--- src/rtl/tcu_noc_burst_tx.sv ---
// tcu_noc_burst_tx
//   Burst transmitter on the TCU->NoC path. One accepted message-write request
//   plus req_len_i payload words become one NoC burst packet: a header flit
//   (burst=1, data0=length) followed by req_len_i payload flits, the last of
//   which carries burst=0. All noc_*_o outputs come from one output register
//   that is held stable while noc_stall_i is asserted.
// Ports
//   clk_i, reset_n_i                 clock, async active-low reset
//   src_chipid_i, src_modid_i        own NoC address (static)
//   req_valid_i/req_ready_o          request handshake; req_trg_*, req_mode_i,
//                                    req_addr_i, req_len_i qualify it
//   data_valid_i/data_ready_o        payload handshake; data_i = {data1,data0},
//                                    data_bsel_i = payload byte select
//   noc_wrreq_o, noc_burst_o, noc_*  flit output register
//   noc_stall_i                      flit taken when noc_wrreq_o && !noc_stall_i
//   busy_o                           packet in progress
//   done_o                           1-cycle pulse after the last flit is taken
//   err_o                            1-cycle pulse after an illegal req_len_i
module tcu_noc_burst_tx #(
  parameter int NOC_BSEL_SIZE        = 8,
  parameter int NOC_CHIPID_SIZE      = 4,
  parameter int NOC_MODID_SIZE       = 4,
  parameter int NOC_MODE_SIZE        = 2,
  parameter int NOC_ADDR_SIZE        = 16,
  parameter int NOC_DATA_SIZE        = 16,
  parameter int MAX_BURST_LENGTH_MSG = 4,
  parameter int LEN_SIZE             = $clog2(MAX_BURST_LENGTH_MSG) + 1
) (
  input  logic                       clk_i,
  input  logic                       reset_n_i,
  input  logic [NOC_CHIPID_SIZE-1:0] src_chipid_i,
  input  logic [NOC_MODID_SIZE-1:0]  src_modid_i,
  input  logic                       req_valid_i,
  output logic                       req_ready_o,
  input  logic [NOC_CHIPID_SIZE-1:0] req_trg_chipid_i,
  input  logic [NOC_MODID_SIZE-1:0]  req_trg_modid_i,
  input  logic [NOC_MODE_SIZE-1:0]   req_mode_i,
  input  logic [NOC_ADDR_SIZE-1:0]   req_addr_i,
  input  logic [LEN_SIZE-1:0]        req_len_i,
  input  logic                       data_valid_i,
  output logic                       data_ready_o,
  input  logic [2*NOC_DATA_SIZE-1:0] data_i,
  input  logic [NOC_BSEL_SIZE-1:0]   data_bsel_i,
  output logic                       noc_wrreq_o,
  output logic                       noc_burst_o,
  output logic [NOC_BSEL_SIZE-1:0]   noc_bsel_o,
  output logic [NOC_CHIPID_SIZE-1:0] noc_src_chipid_o,
  output logic [NOC_MODID_SIZE-1:0]  noc_src_modid_o,
  output logic [NOC_CHIPID_SIZE-1:0] noc_trg_chipid_o,
  output logic [NOC_MODID_SIZE-1:0]  noc_trg_modid_o,
  output logic [NOC_MODE_SIZE-1:0]   noc_mode_o,
  output logic [NOC_ADDR_SIZE-1:0]   noc_addr_o,
  output logic [NOC_DATA_SIZE-1:0]   noc_data0_o,
  output logic [NOC_DATA_SIZE-1:0]   noc_data1_o,
  input  logic                       noc_stall_i,
  output logic                       busy_o,
  output logic                       done_o,
  output logic                       err_o
);

  typedef enum logic [1:0] {
    ST_IDLE,
    ST_DATA,
    ST_LAST
  } state_t;

  localparam logic [LEN_SIZE-1:0] LEN_MAX = LEN_SIZE'(MAX_BURST_LENGTH_MSG);
  localparam logic [LEN_SIZE-1:0] LEN_ONE = LEN_SIZE'(1);

  state_t              state, state_nxt;
  logic [LEN_SIZE-1:0] rem;
  logic                load_ok;
  logic                len_ok;
  logic                load_hdr;
  logic                load_pay;
  logic                drop;
  logic                set_done;
  logic                set_err;

  // Output register may take a new flit when empty or when its flit leaves.
  assign load_ok = !noc_wrreq_o || !noc_stall_i;
  assign len_ok  = (req_len_i != '0) && (req_len_i <= LEN_MAX);
  assign busy_o  = (state != ST_IDLE);

  always_ff @(posedge clk_i or negedge reset_n_i) begin
    if (!reset_n_i) begin
      state <= ST_IDLE;
    end else begin
      state <= state_nxt;
    end
  end

  always_comb begin
    state_nxt    = state;
    req_ready_o  = 1'b0;
    data_ready_o = 1'b0;
    load_hdr     = 1'b0;
    load_pay     = 1'b0;
    drop         = 1'b0;
    set_done     = 1'b0;
    set_err      = 1'b0;
    unique case (state)
      ST_IDLE: begin
        req_ready_o = 1'b1;
        if (req_valid_i) begin
          if (len_ok) begin
            load_hdr  = 1'b1;
            state_nxt = ST_DATA;
          end else begin
            set_err = 1'b1;
          end
        end
      end
      ST_DATA: begin
        data_ready_o = load_ok;
        if (load_ok) begin
          if (data_valid_i) begin
            load_pay = 1'b1;
            if (rem == LEN_ONE) begin
              state_nxt = ST_LAST;
            end
          end else begin
            drop = 1'b1;
          end
        end
      end
      ST_LAST: begin
        // The last flit is always valid here; the cycle it leaves, the next
        // request may already load its header so packets run back to back.
        if (!noc_stall_i) begin
          set_done    = 1'b1;
          req_ready_o = 1'b1;
          state_nxt   = ST_IDLE;
          if (req_valid_i) begin
            if (len_ok) begin
              load_hdr  = 1'b1;
              state_nxt = ST_DATA;
            end else begin
              set_err = 1'b1;
            end
          end
          if (!load_hdr) begin
            drop = 1'b1;
          end
        end
      end
      default: state_nxt = ST_IDLE;
    endcase
  end

  always_ff @(posedge clk_i or negedge reset_n_i) begin
    if (!reset_n_i) begin
      noc_wrreq_o      <= 1'b0;
      noc_burst_o      <= 1'b0;
      noc_bsel_o       <= '0;
      noc_src_chipid_o <= '0;
      noc_src_modid_o  <= '0;
      noc_trg_chipid_o <= '0;
      noc_trg_modid_o  <= '0;
      noc_mode_o       <= '0;
      noc_addr_o       <= '0;
      noc_data0_o      <= '0;
      noc_data1_o      <= '0;
      rem              <= '0;
      done_o           <= 1'b0;
      err_o            <= 1'b0;
    end else begin
      done_o <= set_done;
      err_o  <= set_err;
      if (load_hdr) begin
        noc_wrreq_o      <= 1'b1;
        noc_burst_o      <= 1'b1;
        noc_bsel_o       <= '1;
        noc_src_chipid_o <= src_chipid_i;
        noc_src_modid_o  <= src_modid_i;
        noc_trg_chipid_o <= req_trg_chipid_i;
        noc_trg_modid_o  <= req_trg_modid_i;
        noc_mode_o       <= req_mode_i;
        noc_addr_o       <= req_addr_i;
        noc_data0_o      <= NOC_DATA_SIZE'(req_len_i);
        noc_data1_o      <= '0;
        rem              <= req_len_i;
      end else if (load_pay) begin
        // Address, mode and ids stay as loaded by the header.
        noc_wrreq_o <= 1'b1;
        noc_burst_o <= (rem != LEN_ONE);
        noc_bsel_o  <= data_bsel_i;
        noc_data0_o <= data_i[NOC_DATA_SIZE-1:0];
        noc_data1_o <= data_i[2*NOC_DATA_SIZE-1:NOC_DATA_SIZE];
        rem         <= (rem != '0) ? rem - LEN_ONE : rem;
      end else if (drop) begin
        noc_wrreq_o <= 1'b0;
      end
    end
  end

endmodule

--- config.mk ---
export PLATFORM = ihp-sg13g2
export DESIGN_NAME = tcu_noc_burst_tx
export DESIGN_NICKNAME = d
export VERILOG_FILES = /design/src/rtl/tcu_noc_burst_tx.sv
export SDC_FILE = /design/constraint.sdc
export NUM_CORES = 1
export LEC_CHECK = 0
export BUFFER_PORTS_ARGS = -buffer_cell sg13g2_buf_2
export CAP_MARGIN = 20
export CORE_MARGIN = 20
export CORE_UTILIZATION = 45
export CTS_CLUSTER_DIAMETER = 50
export DETAILED_ROUTE_END_ITERATION = 16
export GPL_TIMING_DRIVEN = 0
export HOLD_SLACK_MARGIN = 0.02
export PLACE_DENSITY = 0.76
export SETUP_SLACK_MARGIN = 0.3
export SYNTH_ARGS = -nofsm -noshare
export SYNTH_HDL_FRONTEND = slang
export SYNTH_SLANG_ARGS = --single-unit
--- constraint.sdc ---
create_clock -name clk_i -period 1.5 [get_ports clk_i]
set_clock_uncertainty 0.15 [all_clocks]
set_input_delay 0.075 -clock clk_i [delete_from_list [all_inputs] [get_ports clk_i]]
set_output_delay 0.075 -clock clk_i [all_outputs]
set_load 0.01 [all_outputs]
==> flow_summary.json, run 1 <==
{
  "cts_max_level": 4,
  "start_kind": "flip-flop",
  "yosys-top-cells-count": "dfrbpq_1, nand2_1, a21oi_1",
  "ys_ff_latch": 83,
  "cpPeakStageDelay_ns": 0.19,
  "cap_violations": 0,
  "n_fill_cell": 396,
  "antenna_found_initial": 0,
  "clock-sinks": 83,
  "fmax_mhz": 687.4,
  "setup_violations": 0,
  "hold_violations": 0,
  "peakVddDrop_mv": 16.31,
  "globalplace.congestion": 0.5444,
  "yosysTopAreaCellShare_pct": 62.76,
  "worstSetupPathType": "reg -> reg",
  "layout-drive-gt1-share_pct": 49.16,
  "synth.net_count": 393,
  "violations": "max-fanout violations",
  "drv_fanout": 1,
  "port-buffer-count": 162,
  "gr-total-overflow": 0,
  "io_pins": 163,
  "status": "finished, violations left",
  "root_buffer": "buf_4",
  "synthXorXnorAreaFrac_pct": 0.2240,
  "path_clk_slew_ns": 0.04,
  "ant_nets": 0,
  "p_per_area_mw_per_mm2": 839.1,
  "die_w_um": 160.0,
  "fin_crit_sh_pct": 96.98,
  "synth_compound_area_share_pct": 7.420,
  "arrival_ns": 1.49,
  "grt_pass1_wl_mm": 28.69,
  "path_max_fanout": 7,
  "clockBufferDepth": 2,
  "wl_per_cell_um": 34.36,
  "yosysMostFrequentCell": "dfrbpq_1",
  "fin_cells": 651,
  "power_switching_mw": 2.642,
  "placed_cells": 505,
  "slowest_stage": "dfrbpq_2",
  "viasPerCell": 5.889,
  "grt_max_degree": 17,
  "grt_pass1_vias": 3717,
  "totalPowerFinal_mw": 9.985,
  "drt_iter0_drc": 349,
  "first_pass_iters": 4,
  "start_util_pct": 46.26,
  "synthToLayoutAreaGrowth_pct": 83.65,
  "p_seq_share_pct": 47.2,
  "cp.required_ns": 1.54,
  "synth_area_leaders": "dfrbpq_1, mux2_1, nand2_1",
  "ys.warnings.count": 1,
  "numCtsBuffers": 17,
  "die_h_um": 160.0,
  "worstMarginPinSlew_ns": 0.3567,
  "insertion_delay_ns": 0.33,
  "core_sq_mm": 0.01401,
  "p_leak_nw": 293.7,
  "syn_inst": 311,
  "track_usage_pct": 10.14,
  "slew_viol_final": 0,
  "vias": 3834,
  "relSlewSlack_pct": 85.77,
  "holdWs_ns": 0.06943,
  "num_rows": 31,
  "cts_tree": "built",
  "rsz0062_at_grt": "true",
  "avgSynthCellArea_sq_um": 20.83,
  "nets": 722,
  "yosysUniqueCellTypes": 27,
  "dp_hpwl_mm": 12.79,
  "combinationalPowerShare_pct": 38.0,
  "yosysSeqAreaShare_pct": 62.76,
  "synthMuxAreaShare_pct": 10.08,
  "fin_crit_ns": 1.455,
  "yosys.area_share.simple_pct": 14.09,
  "wl_mm": 22.37,
  "reg2reg_slack_ns": 0.05,
  "ys.flop_type": "dfrbpq_1",
  "drc": 0,
  "yosysTopAreaCell": "dfrbpq_1",
  "die_area_sq_mm": 0.02560,
  "min_path_type": "in -> reg",
  "worstPathCellList": "buf_8 -> buf_16 -> nor2b_2 -> buf_2 -> nand4_1 -> nor3_1 -> a221oi_1 -> a21oi_1",
  "endpoint_kind": "flip-flop",
  "finalSetupTns_ns": 0,
  "synth_comb_area_leader": "simple AND/OR/NAND/NOR gates",
  "taps": 0,
  "antenna_cells": 0,
  "p_sw_share_pct": 26.46,
  "clockPowerShare_pct": 14.7,
  "p_int_mw": 7.342,
  "syn-cell-area_sq_mm": 0.006479
}
-- registers in the layout, indices dropped and copies added, names as in the netlist --
register and count:
noc_bsel_o 8, noc_data0_o 16, noc_burst_o 1, rem 3
done_o 1, noc_mode_o 2, state 2, noc_trg_modid_o 4
noc_trg_chipid_o 4, err_o 1, noc_addr_o 16, noc_wrreq_o 1
noc_src_modid_o 4, noc_src_chipid_o 4, noc_data1_o 16
-- cells in the final DEF, fill, tap and decap left out, types with 9 or more instances in the layout --
| cell type | count |
|---|---|
| buf_16 | 30 |
| nand3_1 | 9 |
| buf_8 | 34 |
| dfrbpq_1 | 80 |
| a21oi_2 | 30 |
| buf_2 | 165 |
| buf_1 | 31 |
| nand2_1 | 33 |
| inv_1 | 18 |
| mux2_1 | 36 |
| dlygate4sd3_1 | 84 |
| nand2_2 | 48 |
-- critical path, delay by kind of cell, from the launching register on --
kind,cells,cell delay [ns]
buffers and inverters,3,0.25
AO/OA/AOI/OAI,2,0.24
flip-flops,1,0.19
AND/OR/NAND/NOR,3,0.48
-- power groups by stage --
stage	sequential, mW	combinational, mW	clock [mW]
finish	4.72	3.80	1.47
global route	4.78	4.03	1.55
CTS	4.63	3.11	1.43
detailed placement	4.65	2.36	0
global placement	4.61	2.23	0
floorplan	4.77	1.01	0
-- layout make-up --
cell class / count / area [sq um] / share of cell area (%)
Buffer: 21 / 723.9 / 6.084
Clock buffer: 17 / 391.9 / 3.294
Clock inverter: 13 / 70.76 / 0.5947
Inverter: 5 / 27.22 / 0.2287
Multi-Input combinational cell: 202 / 2415 / 20.30
Sequential cell: 83 / 4072 / 34.22
Timing Repair Buffer: 310 / 4199 / 35.29
-- routing by layer --
metal,vias up,wire length [um],GRT usage [%]
Metal3,180,8055,12.35
Metal4,6,1423,0.4764
Metal1,1784,-,-
Metal2,1864,12880,29.96
Metal5,-,11,0
-- kinds of logic after synthesis --
logic type	Yosys count
buffers and inverters	26
AND/OR/NAND/NOR	116
AO/OA/AOI/OAI	49
XOR/XNOR	1
multiplexers	36
flip-flops	83
-- stage by stage --
stage | setup slack [ns] | util, % | cell area (sq um)
after floorplan | 0.3698 | - | 6479
after global placement | 0.01617 | 56.76 | 7949
after detailed placement | -0.3692 | 58.41 | 8181
after CTS | 0.1896 | 78.52 | 11000
after global routing | -0.05267 | 84.96 | 11900
final | 0.04527 | 84.96 | 11900
-- timing repair --
action,CTS,global route
hold buffers,84,1
setup buffers,16,15
endpoints found under the hold margin,84,1
resized for setup,114,90
endpoints found under the setup margin,79,92
pin swaps,27,30
-- worst paths after layout --
| path | startpoint | to | cells past startpoint |
|---|---|---|---|
| setup / recovery | state[0]$_DFFE_PN0P_ | rem[1]$_DFFE_PN0P_ | 8 |
| hold / removal | noc_stall_i | state[1]$_DFFE_PN0P_ | 4 |
| setup reg to reg | state[0]$_DFFE_PN0P_ | rem[1]$_DFFE_PN0P_ | 8 |
| hold reg to reg | noc_data1_o[3]$_DFFE_PN0P_ | noc_data1_o[3]$_DFFE_PN0P_ | 2 |
| max in group asynchronous | reset_n_i | noc_addr_o[0]$_DFFE_PN0P_ | 5 |
| min in group asynchronous | reset_n_i | state[1]$_DFFE_PN0P_ | 3 |
(Power assumes the default switching activity.)
==> run 2, diff against run 1 <==
Settings changed: PLACE_DENSITY 0.76 to 0.79.
==> flow_summary.json, run 2 (synthesis gave the netlist of run 1 again) <==
{
  "start_kind": "input pin",
  "fin_crit_sh_pct": 91.18,
  "cp.required_ns": 1.56,
  "r2r-end": "noc_data1_o[13]$_DFFE_PN0P_",
  "wl_per_cell_um": 32.63,
  "reg_top3": "noc_addr_o: 16 flops, noc_data0_o: 16 flops, noc_data1_o: 16 flops",
  "worstPathCellList": "buf_2 -> dlygate4sd3_1 -> xnor2_1 -> nand2_2 -> buf_8 -> buf_16 -> buf_16 -> buf_16 -> mux2_1",
  "antenna_found_initial": 0,
  "final_cell_mix": "buf_2, dfrbpq_1, dlygate4sd3_1",
  "die_h_um": 160.0,
  "violations": "negative hold slack, max-fanout violations",
  "grt_use_metal4_pct": 0.4941,
  "drv_fanout": 1,
  "path_max_fanout": 8,
  "endpoint_kind": "flip-flop",
  "gr-total-overflow": 0,
  "grt_max_degree": 17,
  "globalRoute.busiestLayer": "Metal2",
  "layout_commonest_cell": "buf_2",
  "totalPowerFinal_mw": 9.406,
  "ant_nets": 0,
  "antenna_cells": 0,
  "finalSetupTns_ns": 0,
  "p_per_area_mw_per_mm2": 846.8,
  "clock-sinks": 83,
  "grt_pass1_wl_mm": 29.92,
  "r2r_start": "state[0]$_DFFE_PN0P_",
  "drc": 0,
  "grt_pass1_vias": 3756,
  "worstMarginPinSlew_ns": 0.3445,
  "ff2ff_path_depth": 10,
  "fmax_mhz": 731.2,
  "grtUsagemetal3_pct": 13.11,
  "cts_tree": "built",
  "postLayoutCoreUtil_pct": 79.31,
  "finalWorstSetupSlack_ns": 0.1324,
  "rsz0062_at_grt": "true",
  "peakVddDrop_mv": 22.69,
  "layout-drive-gt1-share_pct": 42.68,
  "insertion_delay_ns": 0.33,
  "slowest_stage": "dlygate4sd3_1",
  "min_from": "noc_stall_i",
  "cap_violations": 0,
  "nets": 706,
  "numCtsBuffers": 17,
  "wl_mm": 20.72,
  "n_fill_cell": 494,
  "fin_cells": 635,
  "min_path_type": "in -> reg",
  "pre_cts_slack_ns": -0.5026,
  "cp_common_cell": "buf_16",
  "num_rows": 31,
  "path_clk_slew_ns": 0.04,
  "placed_cells": 505,
  "arrival_ns": 1.43,
  "holdWs_ns": -0.002447,
  "drt_iter0_drc": 262,
  "setup_violations": 0,
  "placed_area_sq_mm": 0.008181,
  "globalplace.congestion": 0.5560,
  "synthToLayoutAreaGrowth_pct": 71.44,
  "p_leak_nw": 314.8,
  "fin_area_sq_mm": 0.01111,
  "port-buffer-count": 162,
  "cpPeakStageDelay_ns": 0.40,
  "dp_hpwl_mm": 13.33,
  "status": "finished, violations left",
  "hold_end": "noc_wrreq_o$_DFFE_PN0P_",
  "clockBufferDepth": 2,
  "fin_crit_ns": 1.368,
  "io_pins": 163,
  "core_sq_mm": 0.01401,
  "root_buffer": "buf_4",
  "die_area_sq_mm": 0.02560,
  "seqCellArea_sq_mm": 0.004068,
  "hold_violations": 1,
  "taps": 0,
  "cts_max_level": 4,
  "first_pass_iters": 4,
  "vias": 3686,
  "reg2reg_slack_ns": 0.14,
  "slew_viol_final": 0,
  "die_w_um": 160.0,
  "whs_path_depth": 5,
  "multi_input_area_sq_mm": 0.002246,
  "worstSetupPathType": "in -> reg",
  "track_usage_pct": 10.63,
  "grtUsagemetal2_pct": 31.22,
  "start_util_pct": 46.26,
  "viasPerCell": 5.805,
  "relSlewSlack_pct": 86.26
}
run 2: changes by cell type in the layout (fill, tap and decap cells not counted), moves of 3 or more:
cell     previous run  this run
buf_8              34        39
a21oi_2            30        17
buf_2             165       168
buf_16             30        15
nand2_2            48        20
a21oi_1             7        20
buf_1              31        24
nand2_1            33        61
run 2: critical path: cells and delay by family:
family / cells / cell delay [ns]
and+or+nand+nor: 1 / 0.11
muxes: 1 / 0.14
xor gates and xnor gates: 1 / 0.29
buffers and inverters: 6 / 0.80
run 2: worst max path at each step:
stage / depth (start not counted) / to / from / slack [ns]
2_1_floorplan: 8 / noc_addr_o[10]$_DFFE_PN0P_ / state[0]$_DFFE_PN0P_ / 0.37
3_3_place_gp: 1 / noc_data0_o[10]$_DFFE_PN0P_ / reset_n_i / 0.02
3_5_place_dp: 11 / noc_addr_o[13]$_DFFE_PN0P_ / state[0]$_DFFE_PN0P_ / -0.50
4_1_cts: 11 / noc_src_modid_o[2]$_DFFE_PN0P_ / state[0]$_DFFE_PN0P_ / 0.12
5_1_grt: 9 / rem[1]$_DFFE_PN0P_ / state[0]$_DFFE_PN0P_ / 0.07
6_report: 9 / noc_src_chipid_o[1]$_DFFE_PN0P_ / req_len_i[2] / 0.13
run 2: where the power goes:
part | switching [mW] | internal [mW]
logic | 1.41 | 1.87
clock network | 0.630 | 0.830
registers | 0.366 | 4.30
run 2: final cells by class:
class | count | share of cell area [%]
Sequential cell | 83 | 36.62
Timing Repair Buffer | 294 | 33.45
Multi-Input combinational cell | 202 | 20.22
Buffer | 21 | 5.292
Clock buffer | 17 | 3.528
Clock inverter | 13 | 0.6370
Inverter | 5 | 0.2450
run 2: metal layers:
layer / vias up / wire [um]
Metal1: 1768 / -
Metal2: 1786 / 12500
Metal3: 132 / 7270
Metal4: 0 / 949
Metal5: - / 0
run 2: timing repair:
item	CTS	global route
hold buffers	79	3
endpoints found under the setup margin	81	82
hold endpoints to repair	82	5
pin swaps	14	18
setup buffers	15	3
gates resized for setup	94	35
==> run 3, diff against run 2 <==
Settings changed: ABC_AREA from default to 1, CTS_BUF_LIST from default to sg13g2_buf_8, GPL_TIMING_DRIVEN 0 to default.
==> flow_summary.json, run 3 <==
{
  "status": "finished, violations left",
  "violations": "max-fanout violations",
  "grt_use_metal4_pct": 0.03573,
  "rsz0062_at_grt": "true",
  "pre_cts_slack_ns": 0.1321,
  "start_kind": "input pin",
  "worstPathCellList": "dlygate4sd3_1 -> buf_2 -> nand3_1 -> buf_2 -> nand2_2 -> buf_1 -> buf_1 -> o21ai_1",
  "setup_violations": 0,
  "path_max_fanout": 7,
  "dp_hpwl_mm": 12.18,
  "yosysMostFrequentCell": "nand2_1",
  "cpPeakStageDelay_ns": 0.38,
  "yosysTopAreaCellShare_pct": 64.12,
  "min_from": "noc_stall_i",
  "gr-total-overflow": 0,
  "r2r_start": "noc_wrreq_o$_DFFE_PN0P_",
  "wl_per_cell_um": 27.11,
  "min_path_type": "in -> reg",
  "yosys-top-cells-count": "nand2_1, dfrbpq_1, inv_1",
  "reg2reg_slack_ns": 0.24,
  "relSlewSlack_pct": 90.45,
  "ff2ff_path_depth": 7,
  "worstMarginPinSlew_ns": 0.2395,
  "critPathLaunch": "data_valid_i",
  "nets": 765,
  "layout_commonest_cell": "buf_2",
  "synth_area_leaders": "dfrbpq_1, nand2_1, o21ai_1",
  "ys.warnings.count": 1,
  "arrival_ns": 1.21,
  "p_per_area_mw_per_mm2": 865.8,
  "ant_nets": 0,
  "slew_viol_final": 0,
  "drv_fanout": 1,
  "cts_tree": "built",
  "avgSynthCellArea_sq_um": 16.82,
  "worstSetupPathType": "in -> reg",
  "clock-sinks": 83,
  "cp.required_ns": 1.44,
  "r2r-end": "noc_data0_o[7]$_DFFE_PN0P_",
  "grt_pass1_wl_mm": 26.61,
  "path_clk_slew_ns": 0.03,
  "synthToLayoutAreaGrowth_pct": 62.98,
  "power_switching_mw": 2.364,
  "p_seq_share_pct": 53.1,
  "wl_mm": 18.81,
  "grt_max_degree": 17,
  "grtUsagemetal3_pct": 11.31,
  "die_w_um": 158.7,
  "first_pass_iters": 4,
  "grt_pass1_vias": 3560,
  "fin_crit_ns": 1.263,
  "seqCellArea_sq_mm": 0.004070,
  "viasPerCell": 5.566,
  "drt_iter0_drc": 255,
  "globalplace.congestion": 0.5743,
  "drc": 0,
  "endpoint_kind": "flip-flop",
  "totalPowerFinal_mw": 8.948,
  "antenna_found_initial": 0,
  "vias": 3863,
  "syn-cell-area_sq_mm": 0.006341,
  "insertion_delay_ns": 0.23,
  "cts_max_level": 4,
  "layout-drive-gt1-share_pct": 32.28,
  "clockBufferDepth": 2,
  "io_pins": 163,
  "start_util_pct": 47.36,
  "synth.net_count": 459,
  "finalSetupTns_ns": 0,
  "globalRoute.busiestLayer": "Metal2",
  "syn_inst": 377,
  "ys_ff_latch": 83,
  "final_cell_mix": "buf_2, nand2_1, inv_1",
  "reg_top3": "noc_addr_o: 16 flops, noc_data0_o: 16 flops, noc_data1_o: 16 flops",
  "grtUsagemetal2_pct": 28.53,
  "p_sw_share_pct": 26.42,
  "port-buffer-count": 162,
  "taps": 0,
  "antenna_cells": 0,
  "track_usage_pct": 9.427,
  "fin_area_sq_mm": 0.01033,
  "core_sq_mm": 0.01339,
  "finalWorstSetupSlack_ns": 0.2369,
  "slowest_stage": "dlygate4sd3_1",
  "numCtsBuffers": 17,
  "clockPowerShare_pct": 16.0,
  "yosysUniqueCellTypes": 18,
  "root_buffer": "buf_8",
  "p_int_mw": 6.584,
  "fmax_mhz": 791.7,
  "peakVddDrop_mv": 11.42,
  "placed_area_sq_mm": 0.007904,
  "yosysSeqAreaShare_pct": 64.12,
  "combinationalPowerShare_pct": 31.0,
  "n_fill_cell": 511,
  "hold_violations": 0,
  "multi_input_area_sq_mm": 0.001698,
  "die_h_um": 158.7,
  "num_rows": 30,
  "cap_violations": 0,
  "ys.flop_type": "dfrbpq_1",
  "die_area_sq_mm": 0.02519,
  "fin_crit_sh_pct": 84.21,
  "yosysTopAreaCell": "dfrbpq_1",
  "setup.worst_path.end": "noc_data0_o[7]$_DFFE_PN0P_",
  "p_leak_nw": 301.7
}
## run 3: critical path, delay by kind of cell
kind,cells,cell delay [ns]
AO/OA/AOI/OAI,1,0.08
AND/OR/NAND/NOR,2,0.26
buffers and inverters,5,0.80
## run 3: final cells by class
| type | count | area share [%] |
|---|---|---|
| Inverter | 74 | 3.933 |
| Sequential cell | 83 | 39.38 |
| Clock buffer | 17 | 3.880 |
| Multi-Input combinational cell | 202 | 16.43 |
| Clock inverter | 13 | 0.6847 |
| Timing Repair Buffer | 305 | 35.69 |
## run 3: per-layer routing
metal	up-vias	wire length, um
Metal2	1828	11440
Metal3	179	6345
Metal1	1853	-
Metal4	3	1016
Metal5	-	16
## run 3: kinds of logic (layout without fill, tap and decap cells)
group,after synthesis,count (layout),share of synthesized area [%]
AOI/OAI and AO/OA,68,68,9.814
xor gates and xnor gates,2,2,0.4578
and+or+nand+nor,132,132,16.11
buffers and inverters,92,409,9.499
DFF,83,83,64.12
## run 3: worst min path at each step
stage | end | slack, ns | cells past startpoint
after global placement | noc_data1_o[4]$_DFFE_PN0P_ | 0.09 | 3
final | state[0]$_DFFE_PN0P_ | 0.09 | 4
after CTS | state[0]$_DFFE_PN0P_ | 0.06 | 4
after detailed placement | noc_data1_o[0]$_DFFE_PN0P_ | 0.09 | 3
after global routing | state[0]$_DFFE_PN0P_ | 0.09 | 4
after floorplan | done_o$_DFF_PN0_ | -0.008 | 1
## run 3: through the flow
| stage | std cells | util (%) | hold WS (ns) |
|---|---|---|---|
| after floorplan | 377 | - | -0.007907 |
| after global placement | 559 | 59.02 | 0.08979 |
| after detailed placement | 559 | 59.02 | 0.09440 |
| after CTS | 680 | 73.69 | 0.05847 |
| after global routing | 694 | 77.18 | 0.08543 |
| final | 694 | 77.18 | 0.09150 |
## run 3: timing repair
item / CTS / global route
hold buffers: 84 / 0
endpoints found under the setup margin: 51 / 71
endpoints found under the hold margin: 84 / 0
resized for setup: 18 / 52
setup buffers: 7 / 14
pin swaps: 0 / 12
## run 3: power groups by stage
stage               logic, mW  registers, mW  clock network (mW)
floorplan               0.868           4.85                   0
global placement         2.11           4.70                   0
detailed placement       2.17           4.73                   0
CTS                      2.38           4.71                1.45
global route             3.00           4.81                1.52
finish                   2.77           4.75                1.43
